[config.mk]
export PLATFORM = ihp-sg13g2
export DESIGN_NAME = mem_stage_ctrl
export DESIGN_NICKNAME = d
export VERILOG_FILES = /design/src/rtl/rv32i_types.sv /design/src/rtl/mem_align.sv /design/src/rtl/mem_stage_ctrl.sv
export SDC_FILE = /design/constraint.sdc
export NUM_CORES = 1
export LEC_CHECK = 0
export BUFFER_PORTS_ARGS = -buffer_cell sg13g2_buf_2
export CAP_MARGIN = 20
export CORE_ASPECT_RATIO = 0.7
export CORE_MARGIN = 35
export CORE_UTILIZATION = 58
export CTS_CLUSTER_DIAMETER = 100
export DETAILED_ROUTE_END_ITERATION = 6
export HOLD_SLACK_MARGIN = 0.05
export PLACE_DENSITY = 0.88
export SYNTH_ARGS = -nofsm -noshare
export SYNTH_HDL_FRONTEND = slang
export SYNTH_SLANG_ARGS = --single-unit
[constraint.sdc]
create_clock -name clk -period 2.25 [get_ports clk]
set_clock_uncertainty 0.2 [all_clocks]
set_input_delay 0.1125 -clock clk [delete_from_list [all_inputs] [get_ports clk]]
set_output_delay 0.1125 -clock clk [all_outputs]
set_load 0.05 [all_outputs]
[src/rtl/rv32i_types.sv]
// Shared RV32I memory-stage types: funct3 encodings, MEM FSM state, alignment helper.
package rv32i_types;

  typedef enum logic [2:0] {
    LB  = 3'b000,
    LH  = 3'b001,
    LW  = 3'b010,
    LBU = 3'b100,
    LHU = 3'b101
  } load_funct3_t;

  typedef enum logic [2:0] {
    SB = 3'b000,
    SH = 3'b001,
    SW = 3'b010
  } store_funct3_t;

  typedef enum logic {
    IDLE = 1'b0,
    BUSY = 1'b1
  } mem_state_t;

  // Halfword needs addr[0]==0; word needs addr[1:0]==0. funct3[1] marks word width.
  function automatic logic misaligned_f(input logic [2:0] funct3, input logic [1:0] addr_lo);
    logic is_half;
    logic is_word;
    is_half = (funct3[1:0] == 2'b01);
    is_word = funct3[1];
    return (is_half & addr_lo[0]) | (is_word & (addr_lo != 2'b00));
  endfunction

endpackage

[src/rtl/mem_align.sv]
// Byte-lane steering for stores and lane extraction / extension for loads.
module mem_align
  import rv32i_types::*;
(
  input  logic [2:0]  funct3,
  input  logic [1:0]  addr_lo,
  input  logic [31:0] wdata,
  input  logic [31:0] rdata,
  output logic [3:0]  byte_enable,
  output logic [31:0] wdata_shifted,
  output logic [31:0] rdata_ext
);

  logic [4:0]  shamt;
  logic [31:0] rdata_sh;

  // Lane shift, byte enables and load extension from funct3 and the low address bits.
  always_comb begin
    shamt         = {addr_lo, 3'b000};
    wdata_shifted = wdata << shamt;
    rdata_sh      = rdata >> shamt;

    case (store_funct3_t'({1'b0, funct3[1:0]}))
      SB:      byte_enable = 4'b0001 << addr_lo;
      SH:      byte_enable = 4'b0011 << addr_lo;
      default: byte_enable = 4'b1111;
    endcase

    case (load_funct3_t'(funct3))
      LB:      rdata_ext = {{24{rdata_sh[7]}}, rdata_sh[7:0]};
      LBU:     rdata_ext = {24'h000000, rdata_sh[7:0]};
      LH:      rdata_ext = {{16{rdata_sh[15]}}, rdata_sh[15:0]};
      LHU:     rdata_ext = {16'h0000, rdata_sh[15:0]};
      default: rdata_ext = rdata_sh;
    endcase
  end

endmodule

[src/rtl/mem_stage_ctrl.sv]
// MEM-stage data-cache controller: issues load/store requests, stalls the pipe
// until the cache responds, steers byte lanes and counts stall cycles.
module mem_stage_ctrl
  import rv32i_types::*;
#(
  parameter int unsigned ADDR_W = 32
) (
  input  logic              clk,
  input  logic              reset,
  input  logic [31:0]       MEM_alu_out,
  input  logic [31:0]       MEM_rs2_out,
  input  logic [2:0]        MEM_funct3,
  input  logic              MEM_mem_read,
  input  logic              MEM_mem_write,
  input  logic              flush,
  output logic [ADDR_W-1:0] dmem_address,
  output logic              dmem_read,
  output logic              dmem_write,
  output logic [3:0]        dmem_byte_enable,
  output logic [31:0]       dmem_wdata,
  input  logic              dmem_resp,
  input  logic [31:0]       dmem_rdata,
  output logic [31:0]       MEM_rdata,
  output logic              pipe_load,
  output logic              misaligned,
  output logic [31:0]       stall_count
);

  mem_state_t        state;
  logic [ADDR_W-1:0] held_addr;
  logic [2:0]        held_funct3;
  logic [31:0]       held_wdata;
  logic              held_read;
  logic              held_write;
  logic              held_flush;
  logic              ignore_resp;

  logic              busy;
  logic              resp_eff;
  logic              op_req;
  logic              mis_cond;
  logic              op_valid;
  logic [ADDR_W-1:0] sel_addr;
  logic [2:0]        sel_funct3;
  logic [31:0]       sel_wdata;
  logic [3:0]        al_be;
  logic [31:0]       al_wdata;
  logic [31:0]       al_rdata;

  // Lane logic always works on the op being serviced: live inputs in IDLE, held copies in BUSY.
  always_comb begin
    busy       = (state == BUSY);
    sel_addr   = busy ? held_addr   : MEM_alu_out[ADDR_W-1:0];
    sel_funct3 = busy ? held_funct3 : MEM_funct3;
    sel_wdata  = busy ? held_wdata  : MEM_rs2_out;
  end

  mem_align u_mem_align (
    .funct3        (sel_funct3),
    .addr_lo       (sel_addr[1:0]),
    .wdata         (sel_wdata),
    .rdata         (dmem_rdata),
    .byte_enable   (al_be),
    .wdata_shifted (al_wdata),
    .rdata_ext     (al_rdata)
  );

  // Request, handshake and result outputs; reset overrides everything to the quiet state.
  always_comb begin
    resp_eff         = dmem_resp & ~ignore_resp;
    op_req           = (MEM_mem_read | MEM_mem_write) & ~flush;
    mis_cond         = misaligned_f(MEM_funct3, MEM_alu_out[1:0]);
    op_valid         = op_req & ~mis_cond;

    dmem_address     = {sel_addr[ADDR_W-1:2], 2'b00};
    dmem_read        = 1'b0;
    dmem_write       = 1'b0;
    dmem_byte_enable = '0;
    dmem_wdata       = '0;
    MEM_rdata        = '0;
    pipe_load        = 1'b1;
    misaligned       = 1'b0;

    if (reset) begin
      pipe_load = 1'b1;
    end else if (busy) begin
      dmem_read        = held_read;
      dmem_write       = held_write;
      dmem_byte_enable = al_be;
      dmem_wdata       = al_wdata;
      pipe_load        = resp_eff;
      // A flush seen at any point during the wait discards the returned data.
      if (resp_eff && held_read && !(held_flush || flush))
        MEM_rdata = al_rdata;
    end else if (op_valid) begin
      dmem_read        = MEM_mem_read;
      dmem_write       = MEM_mem_write & ~MEM_mem_read;
      dmem_byte_enable = al_be;
      dmem_wdata       = al_wdata;
      pipe_load        = resp_eff;
      if (resp_eff && MEM_mem_read)
        MEM_rdata = al_rdata;
    end else begin
      misaligned = op_req & mis_cond;
    end
  end

  // FSM state, held request copy and saturating stall counter.
  always_ff @(posedge clk) begin
    if (reset) begin
      state       <= IDLE;
      held_addr   <= '0;
      held_funct3 <= '0;
      held_wdata  <= '0;
      held_read   <= 1'b0;
      held_write  <= 1'b0;
      held_flush  <= 1'b0;
      ignore_resp <= 1'b1;
      stall_count <= '0;
    end else begin
      ignore_resp <= 1'b0;
      if (!pipe_load && (stall_count != '1))
        stall_count <= stall_count + 32'd1;
      case (state)
        IDLE: begin
          held_flush <= 1'b0;
          if (op_valid && !resp_eff) begin
            state       <= BUSY;
            held_addr   <= MEM_alu_out[ADDR_W-1:0];
            held_funct3 <= MEM_funct3;
            held_wdata  <= MEM_rs2_out;
            held_read   <= MEM_mem_read;
            held_write  <= MEM_mem_write & ~MEM_mem_read;
          end
        end
        BUSY: begin
          if (flush)
            held_flush <= 1'b1;
          if (resp_eff) begin
            state      <= IDLE;
            held_flush <= 1'b0;
          end
        end
        default: state <= IDLE;
      endcase
    end
  end

endmodule

## Word level (Yosys, flattened, before mapping)

Cells that the tools add are included.

| operators by class | value |
|---|---|
| eq/ne operators | 7 |
| reductions and logical operators | 13 |
| shift operators | 4 |
| bitwise logic cells | 14 |
| muxes and demuxes | 35 |
| add/sub/neg operators | 1 |

Operator list:

| operator | number |
|---|---|
| $mux W32 | 10 |
| $pmux W32 S4 | 1 |
| $add A32 B1 Y32 const B | 1 |
| $ne A32 B32 Y1 const B | 1 |
| $shl A32 B5 Y32 | 1 |
| $shr A32 B5 Y32 | 1 |
| $mux W1 | 17 |
| $mux W4 | 3 |
| $pmux W4 S2 | 1 |
| $and A1 B1 Y1 | 7 |
| $eq A3 B3 Y1 const B | 2 |
| $logic_and A1 B1 Y1 | 5 |
| $not A1 Y1 | 5 |
| $eq A2 B1 Y1 const B | 2 |
| $pmux W1 S2 | 2 |
| $shl A1 B2 Y4 const A | 1 |
| $shl A2 B2 Y4 const A | 1 |
| $eq A3 B1 Y1 const B | 1 |
| $logic_not A1 Y1 | 3 |
| $logic_not A3 Y1 | 1 |
| $mux W3 | 1 |
| $ne A3 B2 Y1 const B | 1 |
| $logic_not A2 Y1 | 1 |
| $or A1 B1 Y1 | 2 |
| 3 further kinds | 3 |

| word-level totals | value |
|---|---|
| output and inout port bits | 136 |
| word-level logic and storage cells | 83 |
| input port bits | 105 |
| flip-flop bits (word level) | 104 |

## Logic depth before layout (Yosys ltp)

Gate-level depths: netlist of the first run.

| logic depth | value |
|---|---|
| depth in word-level cells | 10 |
| mapped depth | 10 |
| mapped depth without buffers | 5 |

## Modules after synthesis

Synthesis of the first run repeated with hierarchy kept, for this count alone.

| unflattened totals | value |
|---|---|
| cells, all modules | 965 |
| area, all modules | 13829.2 um^2 |

By module, submodules not included:

| module | cells an instance | area an instance (um^2) | sequential area each (um^2) | times used |
|---|---|---|---|---|
| mem_stage_ctrl | 753 | 11581.2 | 5094.8 | 1 |
| mem_align | 212 | 2248.0 | 0.0 | 1 |

## Least setup slack after synthesis of the first run

No wires, ideal clock.

| timing path | value |
|---|---|
| path type | register -> output |
| start | register state, in the netlist busy |
| end | output port MEM_rdata[2] |
| arrival | 1823 ps |
| cell stages (with the launch flop) | 10 |
| required time | 1938 ps |
| setup slack | 114 ps |
| buffers on the path | 4 |
| cells stage by stage | dfrbpq_1 -> buf_4 -> buf_2 -> nor2_1 -> nand4_1 -> a21oi_1 -> nand4_1 -> buf_2 -> buf_2 -> nor3_1 |

| between the ends | value |
|---|---|
| longest elaborated chain between the ends | 7 |
| elaborated cells on any way between the ends | 8 |
| classes of those cells | shift: 1; mux: 7 |

RTL lines:

| element | RTL line | text |
|---|---|---|
| start: declaration | mem_stage_ctrl.sv:29 | `mem_state_t state;` |
| start signal: assignment | mem_stage_ctrl.sv:111 | `state <= IDLE;` |
| start signal: assignment | mem_stage_ctrl.sv:128 | `state <= BUSY;` |
| start signal: assignment | mem_stage_ctrl.sv:140 | `state <= IDLE;` |
| $mux W32 | mem_stage_ctrl.sv:53 | `sel_addr = busy ? held_addr : MEM_alu_out[ADDR_W-1:0];` |
| $shr A32 B5 Y32 | mem_align.sv:21 | `rdata_sh = rdata >> shamt;` |
| $pmux W32 S4 | mem_align.sv:29 | `case (load_funct3_t'(funct3))` |
| $mux W32 | mem_stage_ctrl.sv:101 | `if (resp_eff && MEM_mem_read)` |
| $mux W32 | mem_stage_ctrl.sv:95 | `end else if (op_valid) begin` |
| $mux W32 (*) | mem_stage_ctrl.sv:86 | `end else if (busy) begin` |
| $mux W32 (*) | mem_stage_ctrl.sv:84 | `if (reset) begin` |
| end: declaration | mem_stage_ctrl.sv:23 | `output logic [31:0] MEM_rdata,` |

Every way passes the cells marked *; elsewhere a longest branch is shown, timed or not.

## Worst setup path after layout of the first run

| timing path | value |
|---|---|
| start | input port MEM_funct3[1] |
| end | output port MEM_rdata[1] |

| between the ends | value |
|---|---|
| longest elaborated chain between the ends | 8 |
| elaborated cells on any way between the ends | 9 |
| classes of those cells | eq/ne: 1; mux: 3; bitwise: 5 |

RTL lines:

| element | RTL line | text |
|---|---|---|
| start: declaration | mem_stage_ctrl.sv:12 | `input logic [2:0] MEM_funct3,` |
| $eq A2 B1 Y1 | rv32i_types.sv:27 | `is_half = (funct3[1:0] == 2'b01);` |
| $and A1 B1 Y1 | rv32i_types.sv:29 | `return (is_half & addr_lo[0]) \| (is_word & (addr_lo != 2'b00));` |
| $or A1 B1 Y1 (*) | rv32i_types.sv:29 |  |
| $not A1 Y1 (*) | mem_stage_ctrl.sv:73 | `op_valid = op_req & ~mis_cond;` |
| $and A1 B1 Y1 (*) | mem_stage_ctrl.sv:73 |  |
| $mux W32 (*) | mem_stage_ctrl.sv:95 |  |
| $mux W32 (*) | mem_stage_ctrl.sv:86 |  |
| $mux W32 (*) | mem_stage_ctrl.sv:84 |  |

Marks and branches as above.

==> impl_metrics.tcl, run 1 <==
set metrics [dict create \
    ios 241 \
    startpoint "MEM_funct3[1]" \
    peakVddDrop_mv 6.666 \
    utilization 0.8413 \
    path_class "in -> out" \
    p_leak_nw 373.1 \
    period_share 0.9586 \
    nWellTaps 0 \
    hpwl_um 32840 \
    cp-end-kind "output port" \
    grt_usage 0.1108 \
    p_per_area_nw_per_um2 273.8 \
    antennaDiodeCount 0 \
    holdPathStages 2 \
    synth_cell_types 33 \
    rr_startpoint "busy$_SDFF_PP0_" \
    wl_per_cell_um 31.87 \
    startpoint_type "primary input" \
    finalPower_mw 5.042 \
    cts.clk_slew.worst_paths_ps 30 \
    coreArea_um2 21890 \
    yosysSeqAreaShare 0.3820 \
    layout-drive-gt1-share 0.2101 \
    synth_area_um2 13340 \
    antenna_found_initial 0 \
    cp_data_arrival_time_ps 1840 \
    worstHoldStart "held_addr[23]$_SDFFE_PP0P_" \
    cts_tree "done" \
    hold_class "reg -> reg" \
    drt_iter0_drc 735 \
    initial_core_util 0.6093 \
    grt_remaining_overflow 0 \
    clock_latency_ps 300 \
    rrSetupSlack_ps 210 \
    antenna_left 0 \
    holdWs_ps 101.6 \
    rr_worst_depth 8 \
    drv_fanout 1 \
    clock-sinks 104 \
    drv_slew 0 \
    synth_cells 910 \
    wirelength_um 43980 \
    grt_pass1_wl_um 62420 \
    cap_violations 0 \
    die_w_um 251.3 \
    fp.dieArea_um2 49460 \
    timing.fmax_mhz 463.6 \
    clock-root-buffer "buf_8" \
    worst_pin_slew_ps 377.1 \
    r2r_end "held_addr[28]$_SDFFE_PP0P_" \
    fin_nets 1479 \
    via_per_inst 6.238 \
    hold_end "held_addr[23]$_SDFFE_PP0P_" \
    core.rowCount 32 \
    gp_congestion 0.6163 \
    cts_made_buffers 17 \
    grt_pass1_vias 8320 \
    htree_levels 4 \
    grt_max_degree 17 \
    run_status "finished, violations left" \
    maxSlewHeadroom 0.8496 \
    synth_ff_type "dfrbpq_1" \
    ys.warnings.count 1 \
    syn_area_per_cell_um2 14.66 \
    hold_viol_final 0 \
    setup_tns_ps 0 \
    vias 8608 \
    drcViolationCount 0 \
    required_ps 1940 \
    ys_seq_elements 104 \
    violations "fanout limit" \
    period_minus_slack_ps 2157 \
    cts.path.max_buffers 2 \
    drt_first_pass_iters 5 \
    cp_max_fo 8 \
    setup_viol 0 \
    portBuffers 238 \
    chipHeight_um 196.9 \
    syn2layout_area_growth_pct 38.06 \
]
## power by group
part / internal, mW / switching, mW
Combinational: 0.346 / 0.462
Sequential: 2.57 / 0.0223
Clock: 1.07 / 0.570
## how the worst max path moves through the flow
stage	to	cells after the start	slack, ps
2_1_floorplan	MEM_rdata[2]	9	110
3_3_place_gp	MEM_rdata[19]	9	280
3_5_place_dp	stall_count[11]$_SDFFE_PP0P_	8	210
4_1_cts	MEM_rdata[19]	8	4
5_1_grt	MEM_rdata[28]	11	-40
6_report	MEM_rdata[1]	10	90
## Yosys cell counts, types with 13 or more instances
cell / number / area share
nor2b_1: 33 / 0.022
buf_2: 37 / 0.025
o21ai_1: 34 / 0.023
nor4_1: 15 / 0.012
buf_1: 34 / 0.019
a21oi_1: 117 / 0.080
a22oi_1: 17 / 0.014
nor2_1: 59 / 0.032
nand4_1: 13 / 0.011
inv_1: 16 / 0.0065
and2_1: 25 / 0.017
mux2_1: 124 / 0.17
nand2_1: 191 / 0.10
dfrbpq_1: 104 / 0.38
nor3_1: 21 / 0.014
## worst max-delay path: stages
cell and delay, ps:
dlygate4sd3_1 370, buf_2 120, o21ai_1 110, nand4_1 160, a21oi_1 140, nand4_1 170, buf_4 150, buf_1 150
nor3_1 160, buf_2 200
## through the flow
step	std cells	setup slack, ps	area (um2)
CTS	1378	4.074	18300
detailed placement	1271	206.8	16180
finish	1380	93.04	18410
global route	1380	-41.14	18410
floorplan	1014	114.3	14090
global placement	1271	284.9	16180
## layout make-up
| type | instances | area [um2] |
|---|---|---|
| Clock buffer | 17 | 749.3 |
| Clock inverter | 8 | 43.55 |
| Inverter | 17 | 94.35 |
| Fill cell | 786 | 3475 |
| Multi-Input combinational cell | 700 | 7301 |
| Sequential cell | 104 | 5097 |
| Tie cell | 106 | 769.3 |
| Timing Repair Buffer | 428 | 4360 |
## what timing repair did
item | CTS | global route
hold buffers | 79 | 0
setup buffers | 3 | 2
gates resized for setup | 0 | 27
endpoints found under the hold margin | 74 | 0
setup endpoints to repair | 34 | 73
pin swaps | 3 | 3
## cell families after synthesis
family | count (synthesis) | share of synthesized area
AOI/OAI and AO/OA | 176 | 0.1250
muxes | 125 | 0.1715
other | 2 | 0.001088
and+or+nand+nor | 399 | 0.2495
DFF | 104 | 0.3820
buffers and inverters | 104 | 0.07088
## per-layer routing
| layer | wire length (um) | GRT usage |
|---|---|---|
| Metal5 | 134 | 0 |
| Metal4 | 3873 | 0.009372 |
| Metal3 | 18490 | 0.1652 |
| Metal2 | 21480 | 0.2803 |
## state kept, by name (all words and copies together), names as in the netlist
name,flops
busy,1
held_addr,32
held_flush,1
held_funct3,3
held_read,1
held_wdata,32
held_write,1
ignore_resp,1
stall_count,32
## cell usage in the layout (no fill, tap or decap), types with 5 or more instances in the layout
| cell type | n |
|---|---|
| and4_1 | 5 |
| a21oi_2 | 7 |
| dfrbpq_1 | 103 |
| nand2_1 | 191 |
| nor4_1 | 15 |
| nor3_1 | 20 |
| a21oi_1 | 116 |
| mux2_1 | 123 |
| nand3_1 | 12 |
| buf_1 | 91 |
| o21ai_1 | 34 |
| inv_1 | 24 |
| buf_2 | 247 |
| or2_1 | 5 |
| or3_1 | 8 |
| a22oi_1 | 17 |
| nor2b_1 | 33 |
| tiehi | 104 |
| dlygate4sd3_1 | 79 |
| and2_1 | 25 |
| buf_16 | 16 |
| nand4_1 | 13 |
| nor2_1 | 58 |
| buf_4 | 10 |
(Power assumes the default switching activity.)
==> run 2: changes to the inputs <==
--- a/config.mk
+++ b/config.mk
@@ -9,11 +9,11 @@
 export CAP_MARGIN = 20
 export CORE_ASPECT_RATIO = 0.7
 export CORE_MARGIN = 35
-export CORE_UTILIZATION = 58
+export CORE_UTILIZATION = 55
 export CTS_CLUSTER_DIAMETER = 100
 export DETAILED_ROUTE_END_ITERATION = 6
 export HOLD_SLACK_MARGIN = 0.05
-export PLACE_DENSITY = 0.88
+export PLACE_DENSITY = 0.84
 export SYNTH_ARGS = -nofsm -noshare
 export SYNTH_HDL_FRONTEND = slang
 export SYNTH_SLANG_ARGS = --single-unit
==> run 2 against run 1 <==
Compared with the run above: the flow still finishes with violations (fanout limit); routed wire length decreased by 5.7%; utilization decreased by 4.2 points; sequential share of layout area decreased by 0.15 points; die area up 3.7%; global-route usage shrank 0.91 points; largest power group unchanged.
==> impl_metrics.tcl, run 2 (synthesis results as in run 1) <==
set metrics [dict create \
    path_class "in -> reg" \
    cts.clk_slew.worst_paths_ps 30 \
    hpwl_um 32170 \
    drcViolationCount 0 \
    period_share 0.9657 \
    antennaDiodeCount 0 \
    grt_pass1_wl_um 59360 \
    ios 241 \
    rsz0062_at_grt "false" \
    p_per_area_nw_per_um2 271.6 \
    fp.dieArea_um2 51300 \
    antenna_found_initial 0 \
    hold_class "reg -> reg" \
    htree_levels 4 \
    worstHoldStart "held_addr[31]$_SDFFE_PP0P_" \
    r2r_end "held_wdata[18]$_SDFFE_PP0P_" \
    hold_end "held_addr[31]$_SDFFE_PP0P_" \
    vias 8163 \
    gp_congestion 0.6083 \
    wl_per_cell_um 29.89 \
    timing.fmax_mhz 460.2 \
    top_regs "held_addr: 32 flops, held_wdata: 32 flops, stall_count: 32 flops" \
    cap_violations 0 \
    fin_nets 1486 \
    clock-sinks 104 \
    drt_first_pass_iters 4 \
    portBuffers 238 \
    rrSetupSlack_ps 430 \
    initial_core_util 0.5756 \
    setup_viol 0 \
    required_ps 2230 \
    via_per_inst 5.885 \
    antenna_left 0 \
    worst_pin_slew_ps 319.9 \
    hold_viol_final 0 \
    cp_max_fo 8 \
    die_w_um 256.1 \
    grt_usage 0.1016 \
    clock-root-buffer "buf_8" \
    period_minus_slack_ps 2173 \
    syn2layout_area_growth_pct 38.80 \
    drv_fanout 1 \
    drt_iter0_drc 592 \
    core.rowCount 33 \
    cts.path.max_buffers 2 \
    rr_startpoint "ignore_resp$_DFF_P_" \
    grt_max_degree 17 \
    layout-drive-gt1-share 0.2040 \
    chipHeight_um 200.3 \
    fillers 941 \
    startpoint_type "primary input" \
    peakVddDrop_mv 6.676 \
    metal2_length_um 20420 \
    drv_slew 0 \
    p_leak_nw 433.2 \
    run_status "finished, violations left" \
    cts_tree "done" \
    cp_data_arrival_time_ps 2150 \
    maxSlewHeadroom 0.8724 \
    layout_commonest_cell "buf_2" \
    coreArea_um2 23170 \
    holdPathStages 2 \
    clock_latency_ps 300 \
    setup_tns_ps 0 \
    route.metal3.wl_um 18710 \
    grt_remaining_overflow 0 \
    wirelength_um 41460 \
    dr_wl_metal4_um 2290 \
    cp-end-kind "flop" \
    cts_made_buffers 17 \
    most-common-layout-cells "buf_2 (245), nand2_1 (191), mux2_1 (124)" \
    grt_pass1_vias 8195 \
    rr_worst_depth 8 \
    violations "fanout limit" \
    finalPower_mw 5.028 \
    nWellTaps 0 \
]
[run 2: layer usage]
layer / vias to the layer above / GRT usage / part of all wire
Metal1: 4038 / - / -
Metal2: 3811 / 0.2446 / 0.49
Metal3: 310 / 0.1643 / 0.45
Metal4: 4 / 0.006741 / 0.055
Metal5: - / 0 / 0.00075
[run 2: layout make-up]
type | instances | area, um2 | share of cell area
clock inverter | 8 | 43.55 | 0.002352
sequential | 104 | 5097 | 0.2753
timing repair buffer | 435 | 4467 | 0.2413
clock buffer | 17 | 749.3 | 0.04048
multi-input combinational | 700 | 7292 | 0.3939
inverter | 17 | 94.35 | 0.005097
tie | 106 | 769.3 | 0.04156
[run 2: critical path, cell delays in order]
cell	delay, ps
dlygate4sd3_1	360
buf_2	110
o21ai_1	100
buf_2	110
nand4_1	190
or3_1	250
buf_2	150
buf_2	120
buf_1	120
nand2_1	60
a21oi_1	70
dlygate4sd3_1	400
[run 2: per-stage QoR]
step                      std cells    util  hold WS [ps]  area, um2  setup slack (ps)
after global placement         1272  0.6990         85.99      16200             330.4
after CTS                      1385  0.7956         99.77      18440             4.605
after global routing           1387  0.7989         114.1      18510             16.71
after floorplan                1014       -        -55.27      14090             114.3
after detailed placement       1272  0.6990         91.65      16200             233.0
final                          1387  0.7989         95.56      18510             77.14
[run 2: power breakdown]
part	internal (mW)	total, mW	switching [mW]
clock	1.08	1.64	0.568
sequential	2.57	2.59	0.0201
combinational	0.350	0.798	0.448
total	3.99	5.03	1.04
[run 2: timing repair]
action / CTS / global route
setup buffers: 0 / 2
pin swaps: 0 / 2
hold buffers: 88 / 0
endpoints found under the hold margin: 71 / 0
resized for setup: 4 / 15
endpoints found under the setup margin: 25 / 42
[run 2: how the worst max path moves through the flow]
stage / from / endpoint / slack [ps] / cells after the start
2_1_floorplan: busy$_SDFF_PP0_ / MEM_rdata[2] / 110 / 9
3_3_place_gp: busy$_SDFF_PP0_ / MEM_rdata[20] / 330 / 10
3_5_place_dp: busy$_SDFF_PP0_ / MEM_rdata[27] / 230 / 10
4_1_cts: MEM_alu_out[1] / MEM_rdata[27] / 5 / 11
5_1_grt: MEM_alu_out[1] / MEM_rdata[8] / 20 / 10
6_report: MEM_alu_out[1] / held_wdata[18]$_SDFFE_PP0P_ / 80 / 12
==> run 3: changes to the inputs <==
--- a/config.mk
+++ b/config.mk
@@ -5,6 +5,7 @@
 export SDC_FILE = /design/constraint.sdc
 export NUM_CORES = 1
 export LEC_CHECK = 0
+export ABC_AREA = 1
 export BUFFER_PORTS_ARGS = -buffer_cell sg13g2_buf_2
 export CAP_MARGIN = 20
 export CORE_ASPECT_RATIO = 0.7
==> run 3 against run 2 <==
Compared with the run above: the flow finishes with violations (fanout limit, setup timing); non-clock buffer count rose by 22; hold slack got worse by 11 ps; setup slack worse by 270 ps; synthesized cell count grew 15%; via count up 6.8%; sequential share of layout area is essentially flat; largest cell class unchanged.
==> impl_metrics.tcl, run 3 <==
set metrics [dict create \
    grt_pass1_wl_um 58870 \
    intPower_mw 4.069 \
    clock_latency_ps 300 \
    worst_pin_slew_ps 304.9 \
    layout_commonest_cell "buf_2" \
    cts_tree "done" \
    ios 241 \
    setup_tns_ps -3941 \
    hpwl_um 31410 \
    p_per_area_nw_per_um2 281.9 \
    yosysTopAreaCell "dfrbpq_1" \
    yosysTopAreaCellShare 0.3962 \
    fp.dieArea_um2 50030 \
    period_minus_slack_ps 2438 \
    rsz0062_at_grt "true" \
    grt_remaining_overflow 0 \
    seq_power_share 0.508 \
    antenna_found_initial 0 \
    antenna_left 0 \
    grt_usage 0.1012 \
    yosysSeqAreaShare 0.3962 \
    drt_first_pass_iters 5 \
    antennaDiodeCount 0 \
    path_class "reg -> reg" \
    grt_max_degree 17 \
    p_comb_frac 0.171 \
    p_sw_mw 1.161 \
    worst_slack_ps -188.5 \
    drv_slew 0 \
    drt_iter0_drc 736 \
    p_leak_nw 407.2 \
    most-common-layout-cells "buf_2 (259), a21oi_1 (175), o21ai_1 (156)" \
    nWellTaps 0 \
    setup_viol 32 \
    fin_nets 1656 \
    placed_cells 1440 \
    syn_area_per_cell_um2 12.25 \
    p_sw_frac 0.2221 \
    multiInputGateArea_um2 6463 \
    hold_class "reg -> reg" \
    hold_viol_final 0 \
    cts_made_buffers 17 \
    ys_seq_elements 104 \
    place_area_um2 16130 \
    cp_data_arrival_time_ps 2400 \
    period_share 1.084 \
    cts.path.max_buffers 2 \
    finalPower_mw 5.231 \
    chipHeight_um 197.9 \
    synth_ff_type "dfrbpq_1" \
    yosysMostFrequentCell "a21oi_1" \
    top_regs "held_addr: 32 flops, held_wdata: 32 flops, stall_count: 32 flops" \
    syn2layout_area_growth_pct 44.30 \
    cap_violations 0 \
    core.rowCount 33 \
    ys.warnings.count 1 \
    design_area_um2 18560 \
    cts.clk_slew.worst_paths_ps 30 \
    synth_cell_types 29 \
    fin_cells 1564 \
    die_w_um 252.8 \
    timing.fmax_mhz 410.1 \
    portBuffers 238 \
    wl_per_cell_um 26.06 \
    layout-drive-gt1-share 0.2263 \
    vias 8718 \
    drv_fanout 1 \
    clockPowerShare 0.321 \
    initial_core_util 0.5652 \
    via_per_inst 5.574 \
    required_ps 2210 \
    wirelength_um 40760 \
    synth_area_leaders "dfrbpq_1 (40%), a21oi_1 (13%), o21ai_1 (11%)" \
    maxSlewHeadroom 0.8784 \
    synth_cells 1050 \
    cp-end-kind "flop" \
    run_status "finished, violations left" \
    gp_congestion 0.5750 \
    drcViolationCount 0 \
    htree_levels 4 \
    peakVddDrop_mv 5.790 \
    synth_area_um2 12860 \
    violations "fanout limit, setup timing" \
    coreArea_um2 22750 \
    synth_common_cells "a21oi_1 (183), nand2_1 (173), o21ai_1 (156)" \
    regArea_um2 5104 \
    cp_max_fo 8 \
    fillers 920 \
    clock-sinks 104 \
    pre_cts_ws_ps -76.74 \
    startpoint_type "flop" \
    grt_pass1_vias 8343 \
    clock-root-buffer "buf_8" \
]
[run 3: cell count changes in the layout (fill, tap and decap cells not counted), sizes merged, moves of 12 or more]
cell / previous run / this run
xnor2: 0 / 14
mux2: 124 / 0
buf: 364 / 409
nand3: 12 / 24
inv: 25 / 157
o21ai: 34 / 156
nor4: 16 / 3
a21oi: 123 / 184
nand2: 191 / 178
dlygate4sd3: 88 / 72
and2: 25 / 2
a22oi: 17 / 2
nand2b: 3 / 36
[run 3: logic make-up (layout without fill, tap and decap cells)]
family	count (synthesis)	count (layout)	share of synthesized area
buffers and inverters	228	638	0.1141
flip-flops	104	104	0.3962
AND/OR/NAND/NOR	351	351	0.2209
AO/OA/AOI/OAI	351	351	0.2518
XOR/XNOR	14	14	0.01580
other	2	106	0.001129
[run 3: final cells by class]
cell class,instances,area share
clock buffers,24,0.04312
inverters,149,0.04400
tie cells,106,0.04145
repair buffers,457,0.2458
clock inverters,8,0.002346
multi-input cells,716,0.3483
flip-flops and latches,104,0.2750
[run 3: routing by layer]
layer | wire length, um | part of all wire | GRT usage
Metal2 | 21870 | 0.54 | 0.2582
Metal3 | 16680 | 0.41 | 0.1532
Metal4 | 2189 | 0.054 | 0.005566
Metal5 | 25 | 0.00061 | 0
[run 3: critical path, stage by stage, from the launching register on]
cell and delay (ps):
dfrbpq_2 210, nand2_2 80, nor3_2 140, nand4_1 180
nor3_2 150, nand4_1 160, nor3_2 150, nand4_1 240
nor3_2 160, nand4_1 180, buf_2 140, nand2_2 70
buf_8 110, nand2_2 60, a21oi_2 80
[run 3: what timing repair did]
| action | in CTS | in global routing |
|---|---|---|
| setup buffers | 5 | 16 |
| pin swaps | 4 | 15 |
| setup endpoints to repair | 43 | 94 |
| endpoints found under the hold margin | 78 | 0 |
| resized for setup | 7 | 64 |
| hold buffers | 72 | 0 |
[run 3: path summary, 6_finish.rpt]
check        cells past startpoint                         from                           to  slack [ps]
max                             14  stall_count[1]$_SDFFE_PP0P_  stall_count[0]$_SDFFE_PP0P_        -190
min                              2   held_wdata[8]$_SDFFE_PP0P_   held_wdata[8]$_SDFFE_PP0P_          80
max reg2reg                     14  stall_count[1]$_SDFFE_PP0P_  stall_count[0]$_SDFFE_PP0P_        -190
min reg2reg                      2   held_wdata[8]$_SDFFE_PP0P_   held_wdata[8]$_SDFFE_PP0P_          80
[run 3: through the flow]
| stage | util | hold WS, ps |
|---|---|---|
| finish | 0.8156 | 84.70 |
| global route | 0.8156 | 101.9 |
| CTS | 0.8005 | 87.35 |
| detailed placement | 0.7089 | 77.69 |
| global placement | 0.7089 | 75.36 |
| floorplan | - | -55.27 |
[run 3: power by group through the flow]
stage	clock, mW	sequential [mW]	combinational [mW]
2_1_floorplan	0	2.69	0.485
3_3_place_gp	0	2.68	0.749
3_5_place_dp	0	2.68	0.763
4_1_cts	1.70	2.65	0.851
5_1_grt	1.76	2.66	0.970
6_report	1.68	2.66	0.894
